This design was run with modified .lib files in place of the original ASAP7 PDK's. Gate delays, capacitances and power were changed (see the excerpt below), so these are not the results of the original ASAP7. The PDK's .lef, .gds and wire RC files are unchanged.

## src/rtl/key_round_gen_if.sv

```systemverilog
`default_nettype none
// ============================================================================
// key_round_gen_if : round-key request / emission handshake bundle
// Rev 1.0
// ============================================================================
interface key_round_gen_if #(
   parameter int HALF_W = 56
);
   logic                  start;
   logic                  mode;
   logic [HALF_W-1:0]     c_in;
   logic [HALF_W-1:0]     d_in;
   logic                  abort;
   logic                  k_ready;
   logic                  k_valid;
   logic [2*HALF_W-1:0]   k_out;
   logic [3:0]            round;
   logic                  busy;
   logic                  done;

   modport master (
      output start, mode, c_in, d_in, abort, k_ready,
      input  k_valid, k_out, round, busy, done
   );

   modport slave (
      input  start, mode, c_in, d_in, abort, k_ready,
      output k_valid, k_out, round, busy, done
   );
endinterface
`default_nettype wire

```

## src/rtl/key_round_gen.sv

```systemverilog
`default_nettype none
// ============================================================================
// key_round_gen : DES-style C/D round-key generator, encrypt or decrypt order
// Rev 1.0
// ============================================================================
module key_round_gen #(
   parameter int HALF_W = 56
) (
   input  wire logic      clk_i,
   input  wire logic      rst_n_i,
   key_round_gen_if.slave kif
);

   localparam int c_HALF_ROT = 28;

   typedef enum logic [0:0] {
      ST_IDLE = 1'b0,
      ST_EMIT = 1'b1
   } state_t;

   state_t              state_q, state_d;
   logic [HALF_W-1:0]   c_q, c_d;
   logic [HALF_W-1:0]   d_q, d_d;
   logic [3:0]          round_q, round_d;
   logic                mode_q, mode_d;
   logic                done_q, done_d;
   logic [1:0]          enc_sh, dec_sh;

   // Shift amount s(idx) for schedule positions 1..16.
   function automatic logic [1:0] shift_amt(input logic [4:0] idx);
      case (idx)
         5'd1, 5'd2, 5'd9, 5'd16: shift_amt = 2'd1;
         default:                 shift_amt = 2'd2;
      endcase
   endfunction

   function automatic logic [HALF_W-1:0] rotl(input logic [HALF_W-1:0] x, input logic [1:0] n);
      if (n == 2'd1) rotl = {x[HALF_W-2:0], x[HALF_W-1]};
      else           rotl = {x[HALF_W-3:0], x[HALF_W-1:HALF_W-2]};
   endfunction

   function automatic logic [HALF_W-1:0] rotr(input logic [HALF_W-1:0] x, input logic [1:0] n);
      if (n == 2'd1) rotr = {x[0], x[HALF_W-1:1]};
      else           rotr = {x[1:0], x[HALF_W-1:2]};
   endfunction

   // Decrypt starts from the fully rotated key (sum of schedule = 28).
   function automatic logic [HALF_W-1:0] rotl_half(input logic [HALF_W-1:0] x);
      rotl_half = {x[HALF_W-c_HALF_ROT-1:0], x[HALF_W-1:HALF_W-c_HALF_ROT]};
   endfunction

   always_comb begin
      state_d = state_q;
      c_d     = c_q;
      d_d     = d_q;
      round_d = round_q;
      mode_d  = mode_q;
      done_d  = 1'b0;
      enc_sh  = shift_amt(5'(round_q) + 5'd2);
      dec_sh  = shift_amt(5'd16 - 5'(round_q));

      case (state_q)
         ST_IDLE: begin
            if (kif.start) begin
               mode_d  = kif.mode;
               round_d = 4'd0;
               state_d = ST_EMIT;
               if (kif.mode) begin
                  c_d = rotl_half(kif.c_in);
                  d_d = rotl_half(kif.d_in);
               end else begin
                  c_d = rotl(kif.c_in, 2'd1);
                  d_d = rotl(kif.d_in, 2'd1);
               end
            end
         end
         ST_EMIT: begin
            if (kif.abort) begin
               state_d = ST_IDLE;
               round_d = 4'd0;
            end else if (kif.k_ready) begin
               if (round_q == 4'd15) begin
                  state_d = ST_IDLE;
                  round_d = 4'd0;
                  done_d  = 1'b1;
               end else begin
                  round_d = round_q + 4'd1;
                  if (mode_q) begin
                     c_d = rotr(c_q, dec_sh);
                     d_d = rotr(d_q, dec_sh);
                  end else begin
                     c_d = rotl(c_q, enc_sh);
                     d_d = rotl(d_q, enc_sh);
                  end
               end
            end
         end
         default: state_d = ST_IDLE;
      endcase
   end

   always_ff @(posedge clk_i or negedge rst_n_i) begin
      if (!rst_n_i) begin
         state_q <= ST_IDLE;
         c_q     <= '0;
         d_q     <= '0;
         round_q <= 4'd0;
         mode_q  <= 1'b0;
         done_q  <= 1'b0;
      end else begin
         state_q <= state_d;
         c_q     <= c_d;
         d_q     <= d_d;
         round_q <= round_d;
         mode_q  <= mode_d;
         done_q  <= done_d;
      end
   end

   assign kif.k_valid = (state_q == ST_EMIT);
   assign kif.busy    = (state_q == ST_EMIT);
   assign kif.k_out   = {c_q, d_q};
   assign kif.round   = round_q;
   assign kif.done    = done_q;

endmodule
`default_nettype wire

```

## src/flat_wrapper.sv

```systemverilog
// flat-port wrapper written by rule: the top's interface ports become plain ports
module key_round_gen_flat 
#(
   parameter int HALF_W = 56
)
  (clk_i, rst_n_i, kif_start, kif_mode, kif_c_in, kif_d_in, kif_abort, kif_k_ready, kif_k_valid, kif_k_out, kif_round, kif_busy, kif_done);
  key_round_gen_if #(.HALF_W(HALF_W)) kif_i ();
  input  wire logic clk_i;
  input  wire logic rst_n_i;
  input wire logic [$bits(kif_i.start)-1:0] kif_start;
  input wire logic [$bits(kif_i.mode)-1:0] kif_mode;
  input wire logic [$bits(kif_i.c_in)-1:0] kif_c_in;
  input wire logic [$bits(kif_i.d_in)-1:0] kif_d_in;
  input wire logic [$bits(kif_i.abort)-1:0] kif_abort;
  input wire logic [$bits(kif_i.k_ready)-1:0] kif_k_ready;
  output wire logic [$bits(kif_i.k_valid)-1:0] kif_k_valid;
  output wire logic [$bits(kif_i.k_out)-1:0] kif_k_out;
  output wire logic [$bits(kif_i.round)-1:0] kif_round;
  output wire logic [$bits(kif_i.busy)-1:0] kif_busy;
  output wire logic [$bits(kif_i.done)-1:0] kif_done;
  assign kif_i.start = kif_start;
  assign kif_i.mode = kif_mode;
  assign kif_i.c_in = kif_c_in;
  assign kif_i.d_in = kif_d_in;
  assign kif_i.abort = kif_abort;
  assign kif_i.k_ready = kif_k_ready;
  assign kif_k_valid = kif_i.k_valid;
  assign kif_k_out = kif_i.k_out;
  assign kif_round = kif_i.round;
  assign kif_busy = kif_i.busy;
  assign kif_done = kif_i.done;
  key_round_gen #(.HALF_W(HALF_W)) u_core (.clk_i(clk_i), .rst_n_i(rst_n_i), .kif(kif_i));
endmodule
```

## config.mk

```make
export PLATFORM = asap7
export DESIGN_NAME = key_round_gen_flat
export DESIGN_NICKNAME = d
export VERILOG_FILES = /design/src/rtl/key_round_gen_if.sv /design/src/rtl/key_round_gen.sv /design/src/flat_wrapper.sv
export SDC_FILE = /design/constraint.sdc
export NUM_CORES = 1
export LEC_CHECK = 0
export ABC_AREA = 0
export BC_NLDM_LIB_FILES = /design/modified/asap7sc7p5t_AO_RVT_FF_nldm_211120.lib /design/modified/asap7sc7p5t_INVBUF_RVT_FF_nldm_220122.lib /design/modified/asap7sc7p5t_OA_RVT_FF_nldm_211120.lib /design/modified/asap7sc7p5t_SIMPLE_RVT_FF_nldm_211120.lib /design/modified/asap7sc7p5t_SEQ_RVT_FF_nldm_220123.lib
export BUFFER_PORTS_ARGS = -buffer_cell BUFx2_ASAP7_75t_R
export CAP_MARGIN = 20
export CELL_PAD_IN_SITES_DETAIL_PLACEMENT = 1
export CELL_PAD_IN_SITES_GLOBAL_PLACEMENT = 2
export CORE_MARGIN = 1.2
export CORE_UTILIZATION = 38
export CORNER = BC
export CTS_BUF_LIST = BUFx4_ASAP7_75t_R BUFx8_ASAP7_75t_R
export DETAILED_ROUTE_END_ITERATION = 8
export GPL_TIMING_DRIVEN = 0
export PLACE_DENSITY = 0.95
export SYNTH_ARGS = -nofsm -noshare
export SYNTH_HDL_FRONTEND = slang
export SYNTH_SLANG_ARGS = --single-unit
```

## constraint.sdc

```tcl
# times in ps, capacitances in fF
create_clock -name clk_i -period 200 [get_ports clk_i]
set_input_delay 10 -clock clk_i [delete_from_list [all_inputs] [get_ports clk_i]]
set_output_delay 10 -clock clk_i [all_outputs]
set_load 3 [all_outputs]
```

## asap7_excerpts/config.mk

```make
# Some lines of asap7/config.mk
# A value set with ?= is a default, which the design's own settings replace.
export DONT_USE_CELLS          = *x1p*_ASAP7* *xp*_ASAP7*
export DONT_USE_CELLS          += SDF* ICG*
export MIN_ROUTING_LAYER       ?= M2
export MIN_CLK_ROUTING_LAYER   ?= M4
export MAX_ROUTING_LAYER       ?= M7
```

## asap7_excerpts/tech.lef

```lef
# Some lines of asap7/lef/asap7_tech_1x_201209.lef
LAYER M2
  TYPE ROUTING ;
  DIRECTION HORIZONTAL ;
  WIDTH 0.018 ;
  PITCH 0.045 0.036 ;
END M2
LAYER M3
  TYPE ROUTING ;
  DIRECTION VERTICAL ;
  PITCH 0.036 ;
  WIDTH 0.018 ;
END M3
LAYER M4
  TYPE ROUTING ;
  DIRECTION HORIZONTAL ;
  PITCH 0.048 ;
  WIDTH 0.024 ;
END M4
LAYER M5
  TYPE ROUTING ;
  DIRECTION VERTICAL ;
  PITCH 0.048 ;
  WIDTH 0.024 ;
END M5
LAYER M6
  TYPE ROUTING ;
  DIRECTION HORIZONTAL ;
  PITCH 0.064 ;
  WIDTH 0.032 ;
END M6
LAYER M7
  TYPE ROUTING ;
  DIRECTION VERTICAL ;
  PITCH 0.064 ;
  WIDTH 0.032 ;
  TYPE ROUTING ;
  DIRECTION VERTICAL ;
END M7
# Some lines of asap7/lef/asap7sc7p5t_28_R_1x_220121a.lef
SITE asap7sc7p5t
  CLASS CORE ;
  SIZE 0.054 BY 0.270 ;
END asap7sc7p5t
```

## asap7_excerpts/setRC.tcl

```tcl
# Some lines of asap7/setRC.tcl
# Resistance in kohm and capacitance in fF, per um of wire. Final timing uses extracted values instead.
set_layer_rc -layer M2 -resistance 4.62311E-02 -capacitance 1.84542E-01
set_layer_rc -layer M3 -resistance 3.63251E-02 -capacitance 1.53955E-01
set_layer_rc -layer M4 -resistance 2.03083E-02 -capacitance 1.89434E-01
set_layer_rc -layer M5 -resistance 1.93005E-02 -capacitance 1.71593E-01
set_layer_rc -layer M6 -resistance 1.18619E-02 -capacitance 1.76146E-01
set_layer_rc -layer M7 -resistance 1.25311E-02 -capacitance 1.47030E-01
set_wire_rc -signal -resistance 3.23151E-02 -capacitance 1.73323E-01
set_wire_rc -clock -resistance 5.13971E-02 -capacitance 1.44549E-01
```

## asap7_excerpts/modified/cells.lib

```liberty
/* Modified .lib (not the original ASAP7 values) */
/* Excerpt of the modified library that the flow read. Cells: for some kinds of gate, the type with
   the most instances after synthesis of the first run. It also covers part of the worst setup path
   after synthesis of the first run. Some of that path's arcs have their delay table, with only the
   index points near the path's slews and loads. Where several tables fit an arc's edges, the
   slowest sets its delay; tables that set no delay on this path are left out. The other tables are
   samples, cut to their first index points. Units and nominal conditions, the same in each file,
   are given once. Everything else is left out. */
/* /design/modified/asap7sc7p5t_AO_RVT_FF_nldm_211120.lib (modified) */
library (asap7sc7p5t_AO_RVT_FF_nldm_211120) {
  delay_model : table_lookup;
  capacitive_load_unit (1,ff);
  leakage_power_unit : "1pW";
  time_unit : "1ps";
  voltage_unit : "1V";
  nom_voltage : 0.77;
  lu_table_template (delay_template_7x7_x1) {
    variable_1 : input_net_transition;
    variable_2 : total_output_net_capacitance;
  }
  cell (AO21x1_ASAP7_75t_R) {
    area : 0.08748;
    leakage_power () {
      value : 83.6554;
    }
    pin (Y) {
      direction : output;
      function : "(A1 * A2) + (B)";
    }
    pin (A1) {
      direction : input;
      capacitance : 0.719209;
      rise_capacitance : 0.719209;
      fall_capacitance : 0.709453;
    }
    pin (A2) {
      direction : input;
      capacitance : 0.735641;
      rise_capacitance : 0.735641;
      fall_capacitance : 0.735441;
    }
    pin (B) {
      direction : input;
      capacitance : 0.735977;
      rise_capacitance : 0.727109;
      fall_capacitance : 0.735977;
    }
  }
  cell (AO21x2_ASAP7_75t_R) {
    area : 0.10206;
    pin (Y) {
      direction : output;
      function : "(A1 * A2) + (B)";
      timing () {
        related_pin : "B";
        timing_sense : positive_unate;
        timing_type : combinational;
        when : "(!A1 * A2)";
        cell_rise (delay_template_7x7_x1) {
          index_1 ("10, 20, 40");
          index_2 ("2.88, 5.76");
          values ( \
            "11.4299, 14.3931", \
            "13.3337, 16.3063", \
            "15.9369, 18.9485" \
          );
        }
      }
    }
    pin (A1) {
      direction : input;
      capacitance : 0.718777;
      rise_capacitance : 0.718777;
      fall_capacitance : 0.710972;
    }
    pin (A2) {
      direction : input;
      capacitance : 0.737247;
      rise_capacitance : 0.737159;
      fall_capacitance : 0.737247;
    }
    pin (B) {
      direction : input;
      capacitance : 0.737541;
      rise_capacitance : 0.729195;
      fall_capacitance : 0.737541;
    }
  }
  cell (AOI221x1_ASAP7_75t_R) {
    area : 0.20412;
    pin (Y) {
      direction : output;
      function : "(!A1 * !B1 * !C) + (!A1 * !B2 * !C) + (!A2 * !B1 * !C) + (!A2 * !B2 * !C)";
      timing () {
        related_pin : "B2";
        timing_sense : negative_unate;
        timing_type : combinational;
        when : "(A1 * !A2 * B1 * !C)";
        cell_fall (delay_template_7x7_x1) {
          index_1 ("5, 10, 20");
          index_2 ("0.72, 1.44");
          values ( \
            "7.40052, 9.60658", \
            "8.05445, 10.2734", \
            "9.25625, 11.6344" \
          );
        }
      }
    }
    pin (A1) {
      direction : input;
      capacitance : 1.13177;
      rise_capacitance : 1.11198;
      fall_capacitance : 1.13177;
    }
    pin (A2) {
      direction : input;
      capacitance : 1.07846;
      rise_capacitance : 1.06689;
      fall_capacitance : 1.07846;
    }
    pin (B1) {
      direction : input;
      capacitance : 1.13455;
      rise_capacitance : 1.11646;
      fall_capacitance : 1.13455;
    }
    pin (B2) {
      direction : input;
      capacitance : 1.08715;
      rise_capacitance : 1.07642;
      fall_capacitance : 1.08715;
    }
    pin (C) {
      direction : input;
      capacitance : 1.10588;
      rise_capacitance : 1.10588;
      fall_capacitance : 1.10451;
    }
  }
}
/* /design/modified/asap7sc7p5t_INVBUF_RVT_FF_nldm_220122.lib (modified) */
library (asap7sc7p5t_INVBUF_RVT_FF_nldm_211120) {
  lu_table_template (delay_template_7x7_x1) {
    variable_1 : input_net_transition;
    variable_2 : total_output_net_capacitance;
  }
  cell (BUFx12f_ASAP7_75t_R) {
    area : 0.26244;
    pin (Y) {
      direction : output;
      function : "A";
      timing () {
        related_pin : "A";
        timing_sense : positive_unate;
        timing_type : combinational;
        cell_rise (delay_template_7x7_x1) {
          index_1 ("5, 10, 20");
          index_2 ("5.76, 11.52, 23.04");
          values ( \
            "11.4164, 13.22, 16.3385", \
            "12.8914, 14.691, 17.8068", \
            "15.305, 17.1254, 20.2543" \
          );
        }
      }
    }
    pin (A) {
      direction : input;
      capacitance : 3.87661;
      rise_capacitance : 3.87661;
      fall_capacitance : 3.8694;
    }
  }
  cell (BUFx2_ASAP7_75t_R) {
    area : 0.0729;
    leakage_power () {
      value : 58.2757;
    }
    pin (Y) {
      direction : output;
      function : "A";
    }
    pin (A) {
      direction : input;
      capacitance : 0.859793;
      rise_capacitance : 0.859793;
      fall_capacitance : 0.859292;
    }
  }
  cell (INVx1_ASAP7_75t_R) {
    area : 0.04374;
    leakage_power () {
      value : 32.9424;
    }
    pin (Y) {
      direction : output;
      function : "!A";
      timing () {
        related_pin : "A";
        timing_sense : negative_unate;
        timing_type : combinational;
        cell_rise (delay_template_7x7_x1) {
          index_1 ("5, 10");
          index_2 ("0.72, 1.44");
          values ( \
            "3.7066, 5.11599", \
            "4.76141, 6.31614" \
          );
        }
      }
    }
    pin (A) {
      direction : input;
      capacitance : 0.752088;
      rise_capacitance : 0.752046;
      fall_capacitance : 0.752088;
    }
  }
}
/* /design/modified/asap7sc7p5t_OA_RVT_FF_nldm_211120.lib (modified) */
library (asap7sc7p5t_OA_RVT_FF_nldm_211120) {
  lu_table_template (delay_template_7x7_x1) {
    variable_1 : input_net_transition;
    variable_2 : total_output_net_capacitance;
  }
  power_lut_template (power_template_7x7_x1) {
    variable_1 : input_transition_time;
    variable_2 : total_output_net_capacitance;
  }
  cell (OA21x2_ASAP7_75t_R) {
    area : 0.10206;
    leakage_power () {
      value : 56.8286;
    }
    pin (Y) {
      direction : output;
      function : "(A1 * B) + (A2 * B)";
      timing () {
        related_pin : "A2";
        timing_sense : positive_unate;
        timing_type : combinational;
        cell_rise (delay_template_7x7_x1) {
          index_1 ("10, 20");
          index_2 ("1.44, 2.88");
          values ( \
            "10.1215, 11.6703", \
            "11.7845, 13.3292" \
          );
        }
      }
      internal_power () {
        related_pin : "B";
        when : "(!A1 * A2)";
        rise_power (power_template_7x7_x1) {
          index_1 ("5, 10");
          index_2 ("1.44, 2.88");
          values ( \
            "0.240999, 0.252152", \
            "0.23445, 0.244863" \
          );
        }
      }
    }
    pin (A1) {
      direction : input;
      capacitance : 0.729661;
      rise_capacitance : 0.719942;
      fall_capacitance : 0.729661;
    }
    pin (A2) {
      direction : input;
      capacitance : 0.765218;
      rise_capacitance : 0.765218;
      fall_capacitance : 0.765137;
    }
    pin (B) {
      direction : input;
      capacitance : 0.750859;
      rise_capacitance : 0.750859;
      fall_capacitance : 0.742517;
    }
  }
}
/* /design/modified/asap7sc7p5t_SIMPLE_RVT_FF_nldm_211120.lib (modified) */
library (asap7sc7p5t_SIMPLE_RVT_FF_nldm_250407) {
  lu_table_template (delay_template_7x7) {
    variable_1 : input_net_transition;
    variable_2 : total_output_net_capacitance;
  }
  power_lut_template (power_template_7x7) {
    variable_1 : input_transition_time;
    variable_2 : total_output_net_capacitance;
  }
  cell (AND2x2_ASAP7_75t_R) {
    area : 0.08748;
    cell_leakage_power : 54.8337;
    leakage_power () {
      value : 54.8337;
    }
    pin (Y) {
      direction : output;
      function : "(A * B)";
    }
    pin (A) {
      direction : input;
      capacitance : 0.616424;
      rise_capacitance : 0.616424;
      fall_capacitance : 0.604117;
    }
    pin (B) {
      direction : input;
      capacitance : 0.628942;
      rise_capacitance : 0.627992;
      fall_capacitance : 0.628942;
    }
  }
  cell (AND4x2_ASAP7_75t_R) {
    area : 0.11664;
    pin (Y) {
      direction : output;
      function : "(A * B * C * D)";
      timing () {
        related_pin : "C";
        timing_sense : positive_unate;
        timing_type : combinational;
        cell_rise (delay_template_7x7) {
          index_1 ("20, 40");
          index_2 ("5.76, 11.52, 23.04");
          values ( \
            "30.1776, 37.5421, 50.7115", \
            "32.3848, 39.7775, 52.9826" \
          );
        }
      }
    }
    pin (A) {
      direction : input;
      capacitance : 0.715964;
      rise_capacitance : 0.714787;
      fall_capacitance : 0.715964;
    }
    pin (B) {
      direction : input;
      capacitance : 0.66887;
      rise_capacitance : 0.66887;
      fall_capacitance : 0.65696;
    }
    pin (C) {
      direction : input;
      capacitance : 0.66639;
      rise_capacitance : 0.66639;
      fall_capacitance : 0.654095;
    }
    pin (D) {
      direction : input;
      capacitance : 0.685717;
      rise_capacitance : 0.685717;
      fall_capacitance : 0.672389;
    }
  }
  cell (NAND2x1_ASAP7_75t_R) {
    area : 0.08748;
    cell_leakage_power : 51.116;
    leakage_power () {
      value : 51.116;
    }
    pin (Y) {
      direction : output;
      function : "(!A) + (!B)";
      timing () {
        related_pin : "A";
        timing_sense : negative_unate;
        timing_type : combinational;
        cell_rise (delay_template_7x7) {
          index_1 ("5, 10");
          index_2 ("0.72, 1.44, 2.88");
          values ( \
            "7.44474, 9.36691, 13.1033", \
            "9.01822, 10.9519, 14.7137" \
          );
        }
      }
      internal_power () {
        related_pin : "B";
        rise_power (power_template_7x7) {
          index_1 ("5, 10, 20");
          index_2 ("0.72, 1.44");
          values ( \
            "0.163165, 0.178392", \
            "0.148816, 0.162027", \
            "0.143743, 0.151647" \
          );
        }
      }
    }
    pin (A) {
      direction : input;
      capacitance : 1.07898;
      rise_capacitance : 1.07898;
      fall_capacitance : 1.04531;
    }
    pin (B) {
      direction : input;
      capacitance : 1.08055;
      rise_capacitance : 1.07894;
      fall_capacitance : 1.08055;
    }
  }
  cell (NOR2x1_ASAP7_75t_R) {
    area : 0.08748;
    cell_leakage_power : 42.6618;
    leakage_power () {
      value : 42.6618;
    }
    pin (Y) {
      direction : output;
      function : "(!A * !B)";
      timing () {
        related_pin : "A";
        timing_sense : negative_unate;
        timing_type : combinational;
        cell_rise (delay_template_7x7) {
          index_1 ("5, 10, 20");
          index_2 ("0.72, 1.44");
          values ( \
            "6.6585, 8.51233", \
            "7.85451, 9.76751", \
            "9.39535, 11.6762" \
          );
        }
      }
    }
    pin (A) {
      direction : input;
      capacitance : 1.25286;
      rise_capacitance : 1.21066;
      fall_capacitance : 1.25286;
    }
    pin (B) {
      direction : input;
      capacitance : 1.26982;
      rise_capacitance : 1.26982;
      fall_capacitance : 1.26756;
    }
  }
  cell (OR2x2_ASAP7_75t_R) {
    area : 0.08748;
    cell_leakage_power : 74.7593;
    leakage_power () {
      value : 74.7593;
    }
    pin (Y) {
      direction : output;
      function : "(A) + (B)";
      timing () {
        related_pin : "A";
        timing_sense : positive_unate;
        timing_type : combinational;
        cell_rise (delay_template_7x7) {
          index_1 ("5, 10");
          index_2 ("1.44, 2.88");
          values ( \
            "12.1411, 14.1431", \
            "13.4677, 15.4646" \
          );
        }
      }
    }
    pin (A) {
      direction : input;
      capacitance : 0.849696;
      rise_capacitance : 0.831036;
      fall_capacitance : 0.849696;
    }
    pin (B) {
      direction : input;
      capacitance : 0.846622;
      rise_capacitance : 0.846622;
      fall_capacitance : 0.845777;
    }
  }
  cell (TIEHIx1_ASAP7_75t_R) {
    area : 0.04374;
    cell_leakage_power : 0.432423;
    leakage_power () {
      value : 0.432423;
    }
    pin (H) {
      direction : output;
      function : "1";
    }
  }
  cell (XOR2x2_ASAP7_75t_R) {
    area : 0.16038;
    cell_leakage_power : 140.371;
    leakage_power () {
      value : 140.371;
    }
    pin (Y) {
      direction : output;
      function : "(A * !B) + (!A * B)";
      timing () {
        related_pin : "A";
        timing_sense : non_unate;
        timing_type : combinational;
        cell_rise (delay_template_7x7) {
          index_1 ("5, 10, 20");
          index_2 ("1.44, 2.88");
          values ( \
            "16.899, 18.7903", \
            "17.9725, 19.8668", \
            "19.8394, 21.7353" \
          );
        }
      }
    }
    pin (A) {
      direction : input;
      capacitance : 1.41407;
      rise_capacitance : 1.30458;
      fall_capacitance : 1.41407;
    }
    pin (B) {
      direction : input;
      capacitance : 1.53607;
      rise_capacitance : 1.53607;
      fall_capacitance : 1.52678;
    }
  }
}
/* /design/modified/asap7sc7p5t_SEQ_RVT_FF_nldm_220123.lib (modified) */
library (asap7sc7p5t_SEQ_RVT_FF_nldm_220123) {
  lu_table_template (delay_template_7x7) {
    variable_1 : input_net_transition;
    variable_2 : total_output_net_capacitance;
  }
  power_lut_template (passive_power_template_7x1) {
    variable_1 : input_transition_time;
  }
  cell (DFFASRHQNx1_ASAP7_75t_R) {
    area : 0.37908;
    leakage_power () {
      value : 108.682;
    }
    pin (QN) {
      direction : output;
      function : "IQN";
      timing () {
        related_pin : "CLK";
        timing_sense : non_unate;
        timing_type : rising_edge;
        cell_rise (delay_template_7x7) {
          index_1 ("5, 10");
          index_2 ("2.88, 5.76, 11.52");
          values ( \
            "34.7291, 41.9875, 54.3348", \
            "35.8751, 43.132, 55.507" \
          );
        }
      }
    }
    pin (CLK) {
      direction : input;
      capacitance : 0.669192;
      rise_capacitance : 0.669192;
      fall_capacitance : 0.668934;
      internal_power () {
        when : "(!D * !RESETN * !SETN * !QN)";
        rise_power (passive_power_template_7x1) {
          index_1 ("5, 10, 20");
          values ( \
            "0.32781, 0.323067, 0.318473" \
          );
        }
      }
    }
    pin (D) {
      direction : input;
      capacitance : 0.829161;
      rise_capacitance : 0.829161;
      fall_capacitance : 0.82528;
    }
    pin (RESETN) {
      direction : input;
      capacitance : 1.06787;
      rise_capacitance : 1.06787;
      fall_capacitance : 1.0644;
    }
    pin (SETN) {
      direction : input;
      capacitance : 1.54873;
      rise_capacitance : 1.54561;
      fall_capacitance : 1.54873;
    }
    ff (IQN,IQNN) {
      clear : "!SETN";
      clocked_on : "CLK";
      next_state : "!D";
      preset : "!RESETN";
    }
  }
}
```

The following results are with the modified .lib, not the original.
==> After elaboration in Yosys (flattened, before gate mapping) <==
Cells that the tools add are included.
Widths: inputs -> output; s select.
{ "totals": {"wordCells": 65, "mem_bits_rw": 0, "output_inout_bits": 119, "input_bits": 118, "n_memories": 0, "regBits": 119, "mem_bits_ro": 0, "latchBits": 0} }
{ "op_classes": {"mul": 0, "n_reduce_logical": 5, "n_div": 0, "mux": 34, "n_lt_le_gt_ge": 0, "shifts": 0, "bitwise_logic": 1, "addsub": 3, "n_eq_ne": 16} }
{ "op_table": {"columns": ["cell", "n"], "rows": [
  ["$mux 56", 16],
  ["$pmux 56 s2", 2],
  ["$mux 4", 4],
  ["$eq 5x1->1 const B", 2],
  ["$eq 5x2->1 const B", 2],
  ["$eq 5x4->1 const B", 2],
  ["$eq 5x5->1 const B", 2],
  ["$mux 1", 8],
  ["$ne 2x2->1 const B", 4],
  ["$pmux 4 s2", 1],
  ["$reduce_or 4->1", 2],
  ["$add 4x2->5 const B", 1],
  ["$sub 5x4->5 const A", 1],
  ["$add 4x1->4 const B", 1],
  ["$eq 2x1->1 const B", 2],
  ["$eq 4x4->1 const B", 1],
  ["$mux 2", 2],
  ["$reduce_and 2->1", 2],
  ["$reduce_and 4->1", 1],
  ["$ne 3x3->1 const B", 1],
  ["$pmux 1 s2", 1],
  ["$not 1->1", 1]
]} }

==> Logic depth before layout (Yosys ltp) <==
Gate-level depths: netlist of the first run.
{ "depth": {"word_depth": 11, "mapped_depth": 8, "ltp_nobuf": 5} }

==> Worst setup path before layout of the first run <==
OpenSTA, ideal clock, no wires.
{ "synth_timing": {"kind": "register to register", "startpoint": "register u_core.round_q[0] (netlist: u_core.kif.round[0])", "endpoint": "register u_core.c_q[0]", "setup_ps": 11.4, "period_less_slack_ps": 178.3, "t_required_ps": 188.6, "arrival_time_ps": 166.9, "slack_ps": 21.7, "path_stages_with_launch": 9, "path_buffers": 3, "path_cell_list": "DFFASRHQNx1 -> AND4x2 -> AO21x2 -> BUFx12f -> BUFx12f -> BUFx4f -> OA21x2 -> AOI221x1 -> OAI22x1"} }
{ "synth_via": {"elab_chain_len": 11, "elab_cells_between_ends": 26, "classes_between": "add/sub: 2; eq/ne: 12; mux: 9; reduce/logical: 3"} }
{ "synth_lines": {"columns": ["item", "line", "text"], "rows": [
  ["start, declared", "key_round_gen.sv:24", "logic [3:0] round_q, round_d;"],
  ["start signal, assigned", "key_round_gen.sv:114", "round_q <= round_d;"],
  ["$sub 5x4->5 / $add 4x2->5 (equally long branches)", "key_round_gen.sv:60, key_round_gen.sv:59", null],
  ["$eq 5x1->1 (tied with other cells)", "key_round_gen.sv:31", "case (idx)"],
  ["$reduce_or 4->1", "key_round_gen.sv:31", null],
  ["$mux 2", "key_round_gen.sv:31", null],
  ["$eq 2x1->1 (on tied branches)", "key_round_gen.sv:43, key_round_gen.sv:38", null],
  ["$mux 56 (on tied branches)", "key_round_gen.sv:43, key_round_gen.sv:38", null],
  ["$mux 56", "key_round_gen.sv:88", "if (mode_q) begin"],
  ["$mux 56", "key_round_gen.sv:82", "if (round_q == 4'd15) begin"],
  ["$mux 56", "key_round_gen.sv:81", "end else if (kif.k_ready) begin"],
  ["$mux 56", "key_round_gen.sv:78", "if (kif.abort) begin"],
  ["$pmux 56 s2", "key_round_gen.sv:62", "case (state_q)"],
  ["end signal, assigned", "key_round_gen.sv:105", "c_q <= '0;"],
  ["end signal, assigned", "key_round_gen.sv:112", "c_q <= c_d;"],
  ["end, declared", "key_round_gen.sv:22", "logic [HALF_W-1:0] c_q, c_d;"]
]} }
Several ways; a longest one is shown, not always the timed one. The select of a mux whose other input is x is not followed.
A chain may end at the register's enable or synchronous reset.

==> Worst setup path in the final report of the first run <==
{ "layout_timing": {"startpoint": "register u_core.round_q[3] (netlist: u_core.kif.round[3])", "endpoint": "register u_core.c_q[9]"} }
The elaborated chain is that of the path after synthesis.

==> Use of the excerpt's cells after synthesis of the first run <==
{ "synth_cell_usage": {"columns": ["cell", "n", "total_area_um2"], "rows": [
  ["OA21x2", 219, 22.351],
  ["INVx1", 180, 7.873],
  ["NAND2x1", 165, 14.434],
  ["AO21x1", 123, 10.760],
  ["DFFASRHQNx1", 119, 45.111],
  ["BUFx2", 112, 8.165],
  ["AOI221x1", 105, 21.433],
  ["NOR2x1", 64, 5.599],
  ["OR2x2", 53, 4.636],
  ["BUFx12f", 3, 0.787],
  ["AND2x2", 3, 0.262],
  ["XOR2x2", 1, 0.160],
  ["AND4x2", 1, 0.117],
  ["AO21x2", 1, 0.102],
  ["TIEHIx1", 1, 0.044],
  ["other types (17)", 347, 44.134],
  ["all cells", 1497, 185.968]
]} }

==> Slew, load and delay along the worst setup path after synthesis of the first run <==
OpenSTA, ideal clock, no wires.
{ "synth_path_start": {"kind": "register to register", "launch_clock_arrival_ps": 0.0} }
{ "synth_arcs": {"columns": ["cell", "arc", "edge_in_out", "input_slew_ps", "output_load_fF", "cell_delay_ps", "t_out_ps"], "rows": [
  ["DFFASRHQNx1", "CLK -> QN", "rise -> rise", 0.0, 6.66, 42.8, 42.8],
  ["AND4x2", "C -> Y", "rise -> rise", 36.7, 6.51, 33.0, 75.8],
  ["AO21x2", "B -> Y", "rise -> rise", 22.7, 3.88, 14.7, 90.5],
  ["BUFx12f", "A -> Y", "rise -> rise", 11.6, 12.23, 15.3, 105.7],
  ["BUFx12f", "A -> Y", "rise -> rise", 10.5, 16.97, 16.3, 122.0],
  ["BUFx4f", "A -> Y", "rise -> rise", 13.2, 7.65, 17.8, 139.8],
  ["OA21x2", "A2 -> Y", "rise -> rise", 14.2, 1.08, 10.4, 150.3],
  ["AOI221x1", "B2 -> Y", "rise -> fall", 4.8, 1.30, 9.2, 159.4],
  ["OAI22x1", "B1 -> Y", "fall -> rise", 18.1, 0.83, 7.5, 166.9]
]} }
{ "synth_capture": {"arrival_time_ps": 166.9, "t_required_ps": 188.6, "slack_ps": 21.7} }

The following results are with the modified .lib, not the original.
==> flow_summary.toml, run 1 <==
[hold_path]
holdCritStartpoint = "kif_c_in[14]"
hold_class = "in2reg"

[clocking]
cts_sinks = 119
clock_latency_ps = 56
cts_buffers = 17
h-tree-depth = 4
cts_root_buf = "BUFx8"
clock_path_buffers = 2
tritoncts = "built"
path_clk_slew_ps = 15

[detailed_routing]
wl_m2_um = 2423
wirelength_um = 7099
vias = 18626
drt_iter0_markers = 337
drc = 0
topRoutingLayerUsed = "M7"
wl_m3_um = 3521
dr.pass1.iters = 4
m4_wirelength_um = 912
routed_via_density = 7.984
wl_per_cell_um = 3.043
ant_nets = 0

[pwr]
pwr-share-comb_pct = 60.7
clock_power_share_pct = 13.0
power_w = 0.007600
ir_drop_v = 0.01027
powerDensity_nw_per_um2 = 31450
pwr-share-seq_pct = 26.3
p_int_w = 0.003650
static-leakage-power_nw = 82.11
power_switching_w = 0.003949
p_sw_share_pct = 51.97

[grt]
grt_pass1_wl_um = 10340
grt_use_total_pct = 13.75
grt_max_degree = 37
first_global_vias = 16752
globalRouteOverflowTotal = 0

[status]
status = "finished with violations"
violations = "setup timing"

[timing]
worst_pin_slew_ps = 113.7
grt_setup_unrepaired = "true"
timing.fmax_mhz = 4817
period_share_pct = 103.8
layout_min_cycle_time_ps = 207.6
finalSetupViolCount = 97
skew_ps = 5.472
slew_headroom_pct = 64.47
drv_slew = 0
worst_slack_ps = -7.598
final_hold_viol_count = 0

[layout]
fin_util_pct = 50.15
area_delta_synth_final_pct = 29.93
finalNonFillerCells = 2333
final_nets = 2276
nFillCells = 3560
layout-drive-gt1-share_pct = 48.41
stdcell_area_sq_um = 241.6
multiInputGateArea_sq_um = 118.5
seq_area_sq_um = 45.11
num_antenna_cells = 0

[setup_path]
path_class = "reg2reg"
end_kind = "flip-flop"
arrival_ps = 250
crit_required_ps = 243
cp_max_fo = 10
r2r-start = "u_core.kif.round[3]"
critPathLaunch = "u_core.kif.round[3]"
start_kind = "flip-flop"

[synth]
synth.top_cells.by_area = "DFFASRHQNx1 24%, OA21x2 12%, AOI221x1 12%"
ys_ff_latch = 119
yosysSeqAreaShare_pct = 24.26
avgSynthCellArea_sq_um = 0.1242
synth_top_area_share_pct = 24.26
syn_area_sq_um = 186.0
syn_inst = 1497
ys_warn_count = 1
yosysUniqueCellTypes = 32
synth_top_cell_by_area = "DFFASRHQNx1"

[place]
place_inst = 2015
dp_hpwl_um = 5135
place_area_sq_um = 214.3
portBuffers = 235
gp_congestion = 0.6080

[floorplanning]
die_x_um = 24.52
rows = 81
initial_core_util_pct = 38.60
io_pins = 237
dieArea_sq_um = 601.3
fp.dieH_um = 24.52
core_area_sq_um = 481.8

[run]
maxCapViolations = 0
-- kinds of logic (layout without fill, tap and decap cells) --
| family | after synthesis | in the layout | share of synthesized area (%) |
|---|---|---|---|
| compound gates | 738 | 738 | 49.53 |
| buf+inv | 340 | 896 | 12.02 |
| simple gates | 298 | 298 | 14.08 |
| flops | 119 | 119 | 24.26 |
| other cells | 1 | 119 | 0.02352 |
| xor+xnor | 1 | 1 | 0.08624 |
-- flip-flops by register name, summed over array words and instances (netlist names) --
register	flops
u_core.kif.busy	1
u_core.d_q	56
u_core.kif.round	4
u_core.kif.done	1
u_core.mode_q	1
u_core.c_q	56
-- placed cells by master, fill, tap and decap left out, drive strengths merged, types with 2 or more instances in the layout --
cell type and instances:
AOI221 105, OAI21 3, OA211 56, NAND2 165
OR3 7, TIEHI 119, AND2 3, AO221 5
OR2 53, NOR2 65, AND4 3, DFFASRHQN 119
OA21 219, AND3 2, OAI22 107, AOI21 109
AOI211 3, BUF 702, INV 193, AO22 6
AO21 124
-- power groups by stage --
stage / combinational, W / sequential (W) / clock [W]
final: 0.00461 / 0.00200 / 0.000989
after global routing: 0.00478 / 0.00202 / 0.00102
after global placement: 0.00430 / 0.00200 / 0
after floorplan: 0.00344 / 0.00189 / 0
after detailed placement: 0.00435 / 0.00201 / 0
after CTS: 0.00454 / 0.00199 / 0.000990
-- layout make-up --
cell class,count,area share (%)
Multi-Input combinational cell,1037,49.03
Tap cell,162,1.955
Sequential cell,119,18.67
Buffer,160,6.535
Timing Repair Buffer,524,16.52
Clock buffer,18,1.303
Tie cell,119,2.154
Inverter,180,3.258
Clock inverter,14,0.5793
-- cell usage after synthesis, drive strengths merged --
library cell,n
OAI21,3
OR3,7
OA21,219
OA211,56
AO21,124
NOR2,65
AND4,3
INV,180
AO221,5
AO211,1
NAND2,165
BUF,160
OR2,53
TIEHI,1
XOR2,1
AND2,3
AOI211,3
AO22,6
OAI22,107
DFFASRHQN,119
AOI221,105
AOI21,109
AND3,2
-- critical path: stages, from the launching register on --
cell and delay (ps):
DFFASRHQNx1 44, BUFx3 19, AOI211x1 20, NOR2x2 20, BUFx6f 23, BUFx6f 25
AOI21x1 8, AOI221x1 13, OAI22x1 9
-- timing repair --
item | 4_1_cts | 5_1_grt
setup buffers | 8 | 10
cloned | 0 | 3
resized for setup | 10 | 36
hold endpoints to repair | 141 | 0
hold buffers | 265 | 0
pin swaps | 3 | 3
setup endpoints to repair | 65 | 112
-- metrics by stage --
stage | setup WS [ps] | hold slack (ps) | setup TNS [ps]
after global placement | -29.44 | 33.34 | -2069
after floorplan | 21.74 | -2.678 | 0
final | -7.598 | 1.412 | -381.1
after CTS | -1.382 | 0.1142 | -16.85
after detailed placement | -0.9323 | 25.26 | -3.507
after global routing | -13.68 | 1.537 | -998.5
-- layer usage --
metal | up-vias | global-route usage (%)
M1 | 6510 | -
M2 | 10379 | 30.96
M3 | 1513 | 28.48
M4 | 220 | 3.857
M5 | 2 | 3.468
M6 | 2 | 0
M7 | - | 0
-- worst paths after layout --
check | depth (start not counted) | slack (ps) | end
max in group asynchronous | 7 | 82 | u_core.c_q[52]
worst min-delay path | 6 | 1 | u_core.c_q[15]
min in group asynchronous | 5 | 9 | u_core.c_q[5]
worst max register to register | 8 | -8 | u_core.c_q[9]
worst max-delay path | 8 | -8 | u_core.c_q[9]
worst min register to register | 1 | 35 | u_core.d_q[51]
No activity file was read; power rests on OpenSTA's default activity.
==> run 2: changes to the inputs <==
--- a/config.mk
+++ b/config.mk
@@ -12,12 +12,13 @@
 export CELL_PAD_IN_SITES_DETAIL_PLACEMENT = 1
 export CELL_PAD_IN_SITES_GLOBAL_PLACEMENT = 2
 export CORE_MARGIN = 1.2
-export CORE_UTILIZATION = 38
+export CORE_UTILIZATION = 34
 export CORNER = BC
 export CTS_BUF_LIST = BUFx4_ASAP7_75t_R BUFx8_ASAP7_75t_R
 export DETAILED_ROUTE_END_ITERATION = 8
 export GPL_TIMING_DRIVEN = 0
-export PLACE_DENSITY = 0.95
+export PLACE_DENSITY = 0.91
+export SETUP_SLACK_MARGIN = 15.0
 export SYNTH_ARGS = -nofsm -noshare
 export SYNTH_HDL_FRONTEND = slang
 export SYNTH_SLANG_ARGS = --single-unit
==> constraint.sdc (replaced) <==
# times in ps, capacitances in fF
create_clock -name clk_i -period 180 [get_ports clk_i]
set_input_delay 9 -clock clk_i [delete_from_list [all_inputs] [get_ports clk_i]]
set_output_delay 9 -clock clk_i [all_outputs]
set_load 3 [all_outputs]
The following results are with the modified .lib, not the original.
==> run 2 against run 1 <==
Compared with the run above:
- the run still ends with setup timing unresolved
- register-to-register slack got worse by 16 ps
- power grew 13%
- highest routed layer is now M5
- non-clock buffer count is 16 higher
- count of clock-buffer cells in the layout grew 2
- critical endpoint is now u_core.c_q[30]
- clock skew rose by 1.5 ps
- largest power group unchanged
- cell count up 1.1%
==> flow_summary.toml, run 2 (synthesis gave the netlist of run 1 again) <==
[status]
status = "finished with violations"
violations = "setup timing"

[clocking]
cts_sinks = 119
cts_root_buf = "BUFx8"
tritoncts = "built"
h-tree-depth = 4
cts_buffers = 17
path_clk_slew_ps = 14
clock_path_buffers = 2
clock_latency_ps = 58

[layout]
layout_common_cells = "606 x BUFx2, 219 x OA21x2, 181 x INVx1"
final_common_cell = "BUFx2"
area_delta_synth_final_pct = 31.75
stdcell_area_sq_um = 245.0
nFillCells = 3737
multiInputGateArea_sq_um = 118.9
final_nets = 2292
layout-drive-gt1-share_pct = 49.15
num_antenna_cells = 0
seq_area_sq_um = 45.11
finalNonFillerCells = 2359
fin_util_pct = 45.23

[pwr]
powerDensity_nw_per_um2 = 34960
ir_drop_v = 0.008699
static-leakage-power_nw = 84.72

[timing]
finalSetupViolCount = 112
drv_slew = 0
whs_ps = 1.374
tns_ps = -2035
timing.fmax_mhz = 4902
layout_min_cycle_time_ps = 204.0
worst_pin_slew_ps = 151.5
skew_ps = 6.936
grt_setup_unrepaired = "true"
slew_headroom_pct = 52.66
final_hold_viol_count = 0
period_share_pct = 113.3
worst_slack_ps = -24.00

[setup_path]
cp.buffers_inverters = 3
start_kind = "flip-flop"
end_kind = "flip-flop"
path_class = "reg2reg"
crit_family = "buffers and inverters"
slowest_stage = "DFFASRHQNx1"
cp_max_fo = 10
arrival_ps = 247
cpMostUsedCell = "BUFx12f"
crit_required_ps = 223
crit_chain = "AND4x2 -> AO21x2 -> BUFx12f -> BUFx12f -> BUFx12f -> NAND2x1 -> AOI221x1 -> OAI22x1"
slowest_delay_ps = 46

[place]
portBuffers = 235
place_inst = 2024
gp_congestion = 0.6015
dp_hpwl_um = 5301
place_area_sq_um = 215.2

[detailed_routing]
drc = 0
m4_wirelength_um = 879
wirelength_um = 7388
wl_m2_um = 2555
drt_iter0_markers = 337
wl_per_cell_um = 3.132
routed_via_density = 7.899
vias = 18633
ant_nets = 0
dr.pass1.iters = 4
wl_m3_um = 3741

[floorplanning]
initial_core_util_pct = 34.33
dieArea_sq_um = 665.0
rows = 86
core_area_sq_um = 541.7
io_pins = 237
fp.dieH_um = 25.79
die_x_um = 25.79

[grt]
grt_max_degree = 44
globalRouteOverflowTotal = 0
grt_pass1_wl_um = 10600
grt_use_total_pct = 13.05
first_global_vias = 16993

[hold_path]
hold_class = "in2async"

[run]
maxCapViolations = 0
run 2: cell types whose count changed in the layout (fill, tap and decap cells not counted), sizes merged:
cell and delta:
BUF +18, INV -1, CKINVDC -1
run 2: final cells by class:
cell class,count,share of cell area [%]
inverters,180,3.249
well taps,172,2.047
plain buffers,160,7.075
multi-input cells,1037,48.51
clock buffers,20,1.428
repair buffers,540,16.80
clock inverters,12,0.3511
tie cells,119,2.124
flip-flops and latches,119,18.41
run 2: stage by stage:
step | setup WS, ps | power (W)
after global routing | -26.92 | 0.008818
after global placement | -43.17 | 0.007064
after CTS | -18.01 | 0.008479
after detailed placement | -20.95 | 0.007114
after floorplan | 2.438 | 0.005956
final | -24.00 | 0.008566
run 2: what timing repair did:
action | CTS | global route
hold endpoints to repair | 154 | 1
gates cloned | 5 | 4
resized for setup | 45 | 22
hold buffers | 274 | 1
pin swaps | 4 | 12
setup buffers | 15 | 4
endpoints found under the setup margin | 114 | 116
run 2: report_power, final:
part	switching, W	total [W]	internal, W
clock network	0.000553	0.00110	0.000546
logic	0.00300	0.00523	0.00223
registers	0.000853	0.00224	0.00138
run 2: final timing paths:
| path | startpoint | end | slack [ps] | cells past startpoint |
|---|---|---|---|---|
| min in group clk_i | kif_k_ready | u_core.kif.done | 4 | 5 |
| worst max-delay path | u_core.kif.round[1] | u_core.c_q[30] | -24 | 8 |
| worst min register to register | u_core.d_q[51] | u_core.d_q[51] | 35 | 1 |
| max in group asynchronous | rst_n_i | u_core.d_q[32] | 113 | 4 |
| worst max register to register | u_core.kif.round[1] | u_core.c_q[30] | -24 | 8 |
| worst min-delay path | rst_n_i | u_core.d_q[12] | 1 | 4 |
run 2: worst min-delay path: cells and delay by family:
kind	cells	cell delay [ps]
buffers and inverters	4	61
run 2: per-layer routing:
metal / vias up / track usage [%] / share of wire (%)
M6: 0 / 0 / 0
M5: 0 / 2.847 / 2.9
M3: 1348 / 27.50 / 51
M7: - / 0 / 0
M1: 6542 / - / -
M2: 10542 / 28.66 / 35
M4: 201 / 4.220 / 12
==> run 3: changes to the inputs <==
--- a/config.mk
+++ b/config.mk
@@ -5,7 +5,7 @@
 export SDC_FILE = /design/constraint.sdc
 export NUM_CORES = 1
 export LEC_CHECK = 0
-export ABC_AREA = 0
+export ABC_AREA = 1
 export BC_NLDM_LIB_FILES = /design/modified/asap7sc7p5t_AO_RVT_FF_nldm_211120.lib /design/modified/asap7sc7p5t_INVBUF_RVT_FF_nldm_220122.lib /design/modified/asap7sc7p5t_OA_RVT_FF_nldm_211120.lib /design/modified/asap7sc7p5t_SIMPLE_RVT_FF_nldm_211120.lib /design/modified/asap7sc7p5t_SEQ_RVT_FF_nldm_220123.lib
 export BUFFER_PORTS_ARGS = -buffer_cell BUFx2_ASAP7_75t_R
 export CAP_MARGIN = 20
The following results are with the modified .lib, not the original.
==> run 3 against run 2 <==
Compared with the run above:
- the flow still finishes with violations (setup timing)
- fmax is 1.9% lower
- die area is 31% higher
- combinational power is 89% higher
- via count is 32% higher
- critical path depth is 4 higher
- sequential power is 2% higher
- clock power hardly changed
- sequential cell count stayed put
- worst hold slack better by 1.1 ps
- power is 55% higher
- critical path type unchanged
- largest power group unchanged
==> flow_summary.toml, run 3 <==
[detailed_routing]
drt_iter0_markers = 331
ant_nets = 0
wl_per_cell_um = 3.056
wirelength_um = 9811
dr.pass1.iters = 4
vias = 24538
drc = 0
routed_via_density = 7.644

[synth]
syn_area_sq_um = 250.1
synth.most_common_cell = "OAI21x1"
synth.top_cells.by_area = "OAI21x1 21%, DFFASRHQNx1 18%, AOI211x1 16%"
ys_ff_latch = 119
synth_top_cell_by_area = "OAI21x1"
synth_top_area_share_pct = 20.94
yosysUniqueCellTypes = 24
synth_ff_type = "DFFASRHQNx1"
yosysSeqAreaShare_pct = 18.04
synthArstFlopShare_pct = 100.0
synthTopCellsByCount = "449 x OAI21x1, 400 x INVx1, 227 x NOR2x1"
avgSynthCellArea_sq_um = 0.1115
syn_inst = 2242
ys_warn_count = 1

[timing]
layout_min_cycle_time_ps = 208.0
worst_slack_ps = -27.99
worst_pin_slew_ps = 129.8
grt_setup_unrepaired = "true"
slew_headroom_pct = 59.44
period_share_pct = 115.6
drv_slew = 0
final_hold_viol_count = 0
whs_ps = 2.477
skew_ps = 4.950
tns_ps = -2438
finalSetupViolCount = 116
timing.fmax_mhz = 4808

[layout]
num_antenna_cells = 0
nFillCells = 5094
area_delta_synth_final_pct = 28.04
seq_area_sq_um = 45.11
multiInputGateArea_sq_um = 168.5
final_common_cell = "BUFx2"
fin_util_pct = 44.28
stdcell_area_sq_um = 320.2
layout_common_cells = "646 x BUFx2, 449 x OAI21x1, 370 x INVx1"
final_nets = 3068
layout-drive-gt1-share_pct = 33.73

[floorplanning]
fp.dieH_um = 29.52
initial_core_util_pct = 34.58
io_pins = 237
core_area_sq_um = 723.2
die_x_um = 29.52
rows = 99
dieArea_sq_um = 871.4

[setup_path]
arrival_ps = 253
end_kind = "flip-flop"
path_class = "reg2reg"
r2r_setup_slack_ps = -28
critPathLaunch = "u_core.kif.round[3]"
start_kind = "flip-flop"
r2r-start = "u_core.kif.round[3]"
crit_required_ps = 225
ff2ff_path_depth = 12
cp_max_fo = 10
r2r-end = "u_core.d_q[47]"

[grt]
first_global_vias = 22638
grt_use_total_pct = 13.31
grt_pass1_wl_um = 14150
globalRouteOverflowTotal = 0
grt_max_degree = 43

[clocking]
clock_latency_ps = 57
cts_root_buf = "BUFx8"
clock_path_buffers = 2
tritoncts = "built"
cts_buffers = 17
h-tree-depth = 4
cts_sinks = 119
path_clk_slew_ps = 15

[pwr]
power_w = 0.01324
static-leakage-power_nw = 114.4
powerDensity_nw_per_um2 = 41340
pwr-share-comb_pct = 74.5
p_sw_share_pct = 58.81
ir_drop_v = 0.01320
p_int_w = 0.005451
clock_power_share_pct = 8.3
pwr-share-seq_pct = 17.2
power_switching_w = 0.007784

[hold_path]
hold_class = "in2reg"
holdCritStartpoint = "kif_d_in[23]"
hold_path_depth = 6
holdPathEnd = "u_core.d_q[51]"

[status]
status = "finished with violations"
violations = "setup timing"

[run]
maxCapViolations = 0

[place]
place_area_sq_um = 284.7
dp_hpwl_um = 7221
gp_congestion = 0.6274
portBuffers = 236
-- run 3: changes by cell type after synthesis, sizes merged, moves of 53 or more --
cell / delta
OA211: -56
OAI21: +446
AOI221: -105
NOR2: +163
OAI22: -105
INV: +225
AND3: +114
AOI211: +221
OR2: -53
BUF: +73
OA21: -102
-- run 3: through the flow --
stage / worst slack (ps) / cells
3_5_place_dp: -30.86 / 2847
6_report: -27.99 / 3210
5_1_grt: -32.41 / 3210
2_1_floorplan: 1.119 / 2360
4_1_cts: -23.88 / 3199
3_3_place_gp: -52.11 / 2844
-- run 3: final cells by class --
type | instances | area share [%]
tie | 119 | 1.626
clock inverter | 12 | 0.2778
timing repair buffer | 570 | 14.27
inverter | 405 | 5.742
tap | 248 | 2.259
buffer | 233 | 8.092
multi-input combinational | 1485 | 52.61
sequential | 119 | 14.09
clock buffer | 19 | 1.038
-- run 3: worst max path at each step --
stage                endpoint  depth (start not counted)
6_report       u_core.d_q[47]                         12
3_3_place_gp   u_core.d_q[11]                          1
2_1_floorplan  u_core.c_q[32]                         11
5_1_grt        u_core.d_q[51]                         11
4_1_cts        u_core.d_q[43]                         12
3_5_place_dp      kif_k_valid                          6
-- run 3: repair_timing --
| action | in CTS | in global routing |
|---|---|---|
| endpoints found under the setup margin | 122 | 122 |
| resized for setup | 78 | 88 |
| hold buffers | 290 | 0 |
| hold endpoints to repair | 202 | 0 |
| setup buffers | 24 | 6 |
| pin swaps | 15 | 71 |
| gates cloned | 7 | 5 |
-- run 3: cell families after synthesis --
family / Yosys count / synth area share [%]
AO/OA/AOI/OAI: 1019 / 50.78
buffers and inverters: 638 / 14.80
flip-flops: 119 / 18.04
AND/OR/NAND/NOR: 465 / 16.36
other: 1 / 0.01749
-- run 3: power groups by stage --
| stage | clock network, W | logic, W | registers, W |
|---|---|---|---|
| 2_1_floorplan | 0 | 0.00767 | 0.00217 |
| 3_3_place_gp | 0 | 0.00911 | 0.00230 |
| 3_5_place_dp | 0 | 0.00923 | 0.00229 |
| 4_1_cts | 0.00110 | 0.00955 | 0.00227 |
| 5_1_grt | 0.00114 | 0.0102 | 0.00231 |
| 6_report | 0.00109 | 0.00986 | 0.00228 |
-- run 3: worst max-delay path, cell delays in order, from the launching register on --
cell         delay (ps)
DFFASRHQNx1          34
BUFx6f               18
INVx5                 7
NAND2x2              10
OAI22x1              10
BUFx6f               19
BUFx10               19
BUFx6f               22
OAI21x1               8
NAND2x1               8
NOR2x1               11
OAI21x1               6
AOI21x1               6
-- run 3: per-layer routing --
layer  global-route usage (%)  vias to the layer above  routed length, um
M1                          -                     8760                  -
M2                      29.18                    13917               3373
M3                      29.00                     1659               5113
M4                      3.473                      200               1075
M5                      2.558                        2                244
M6                          0                        0                  3
M7                          0                        -                  0
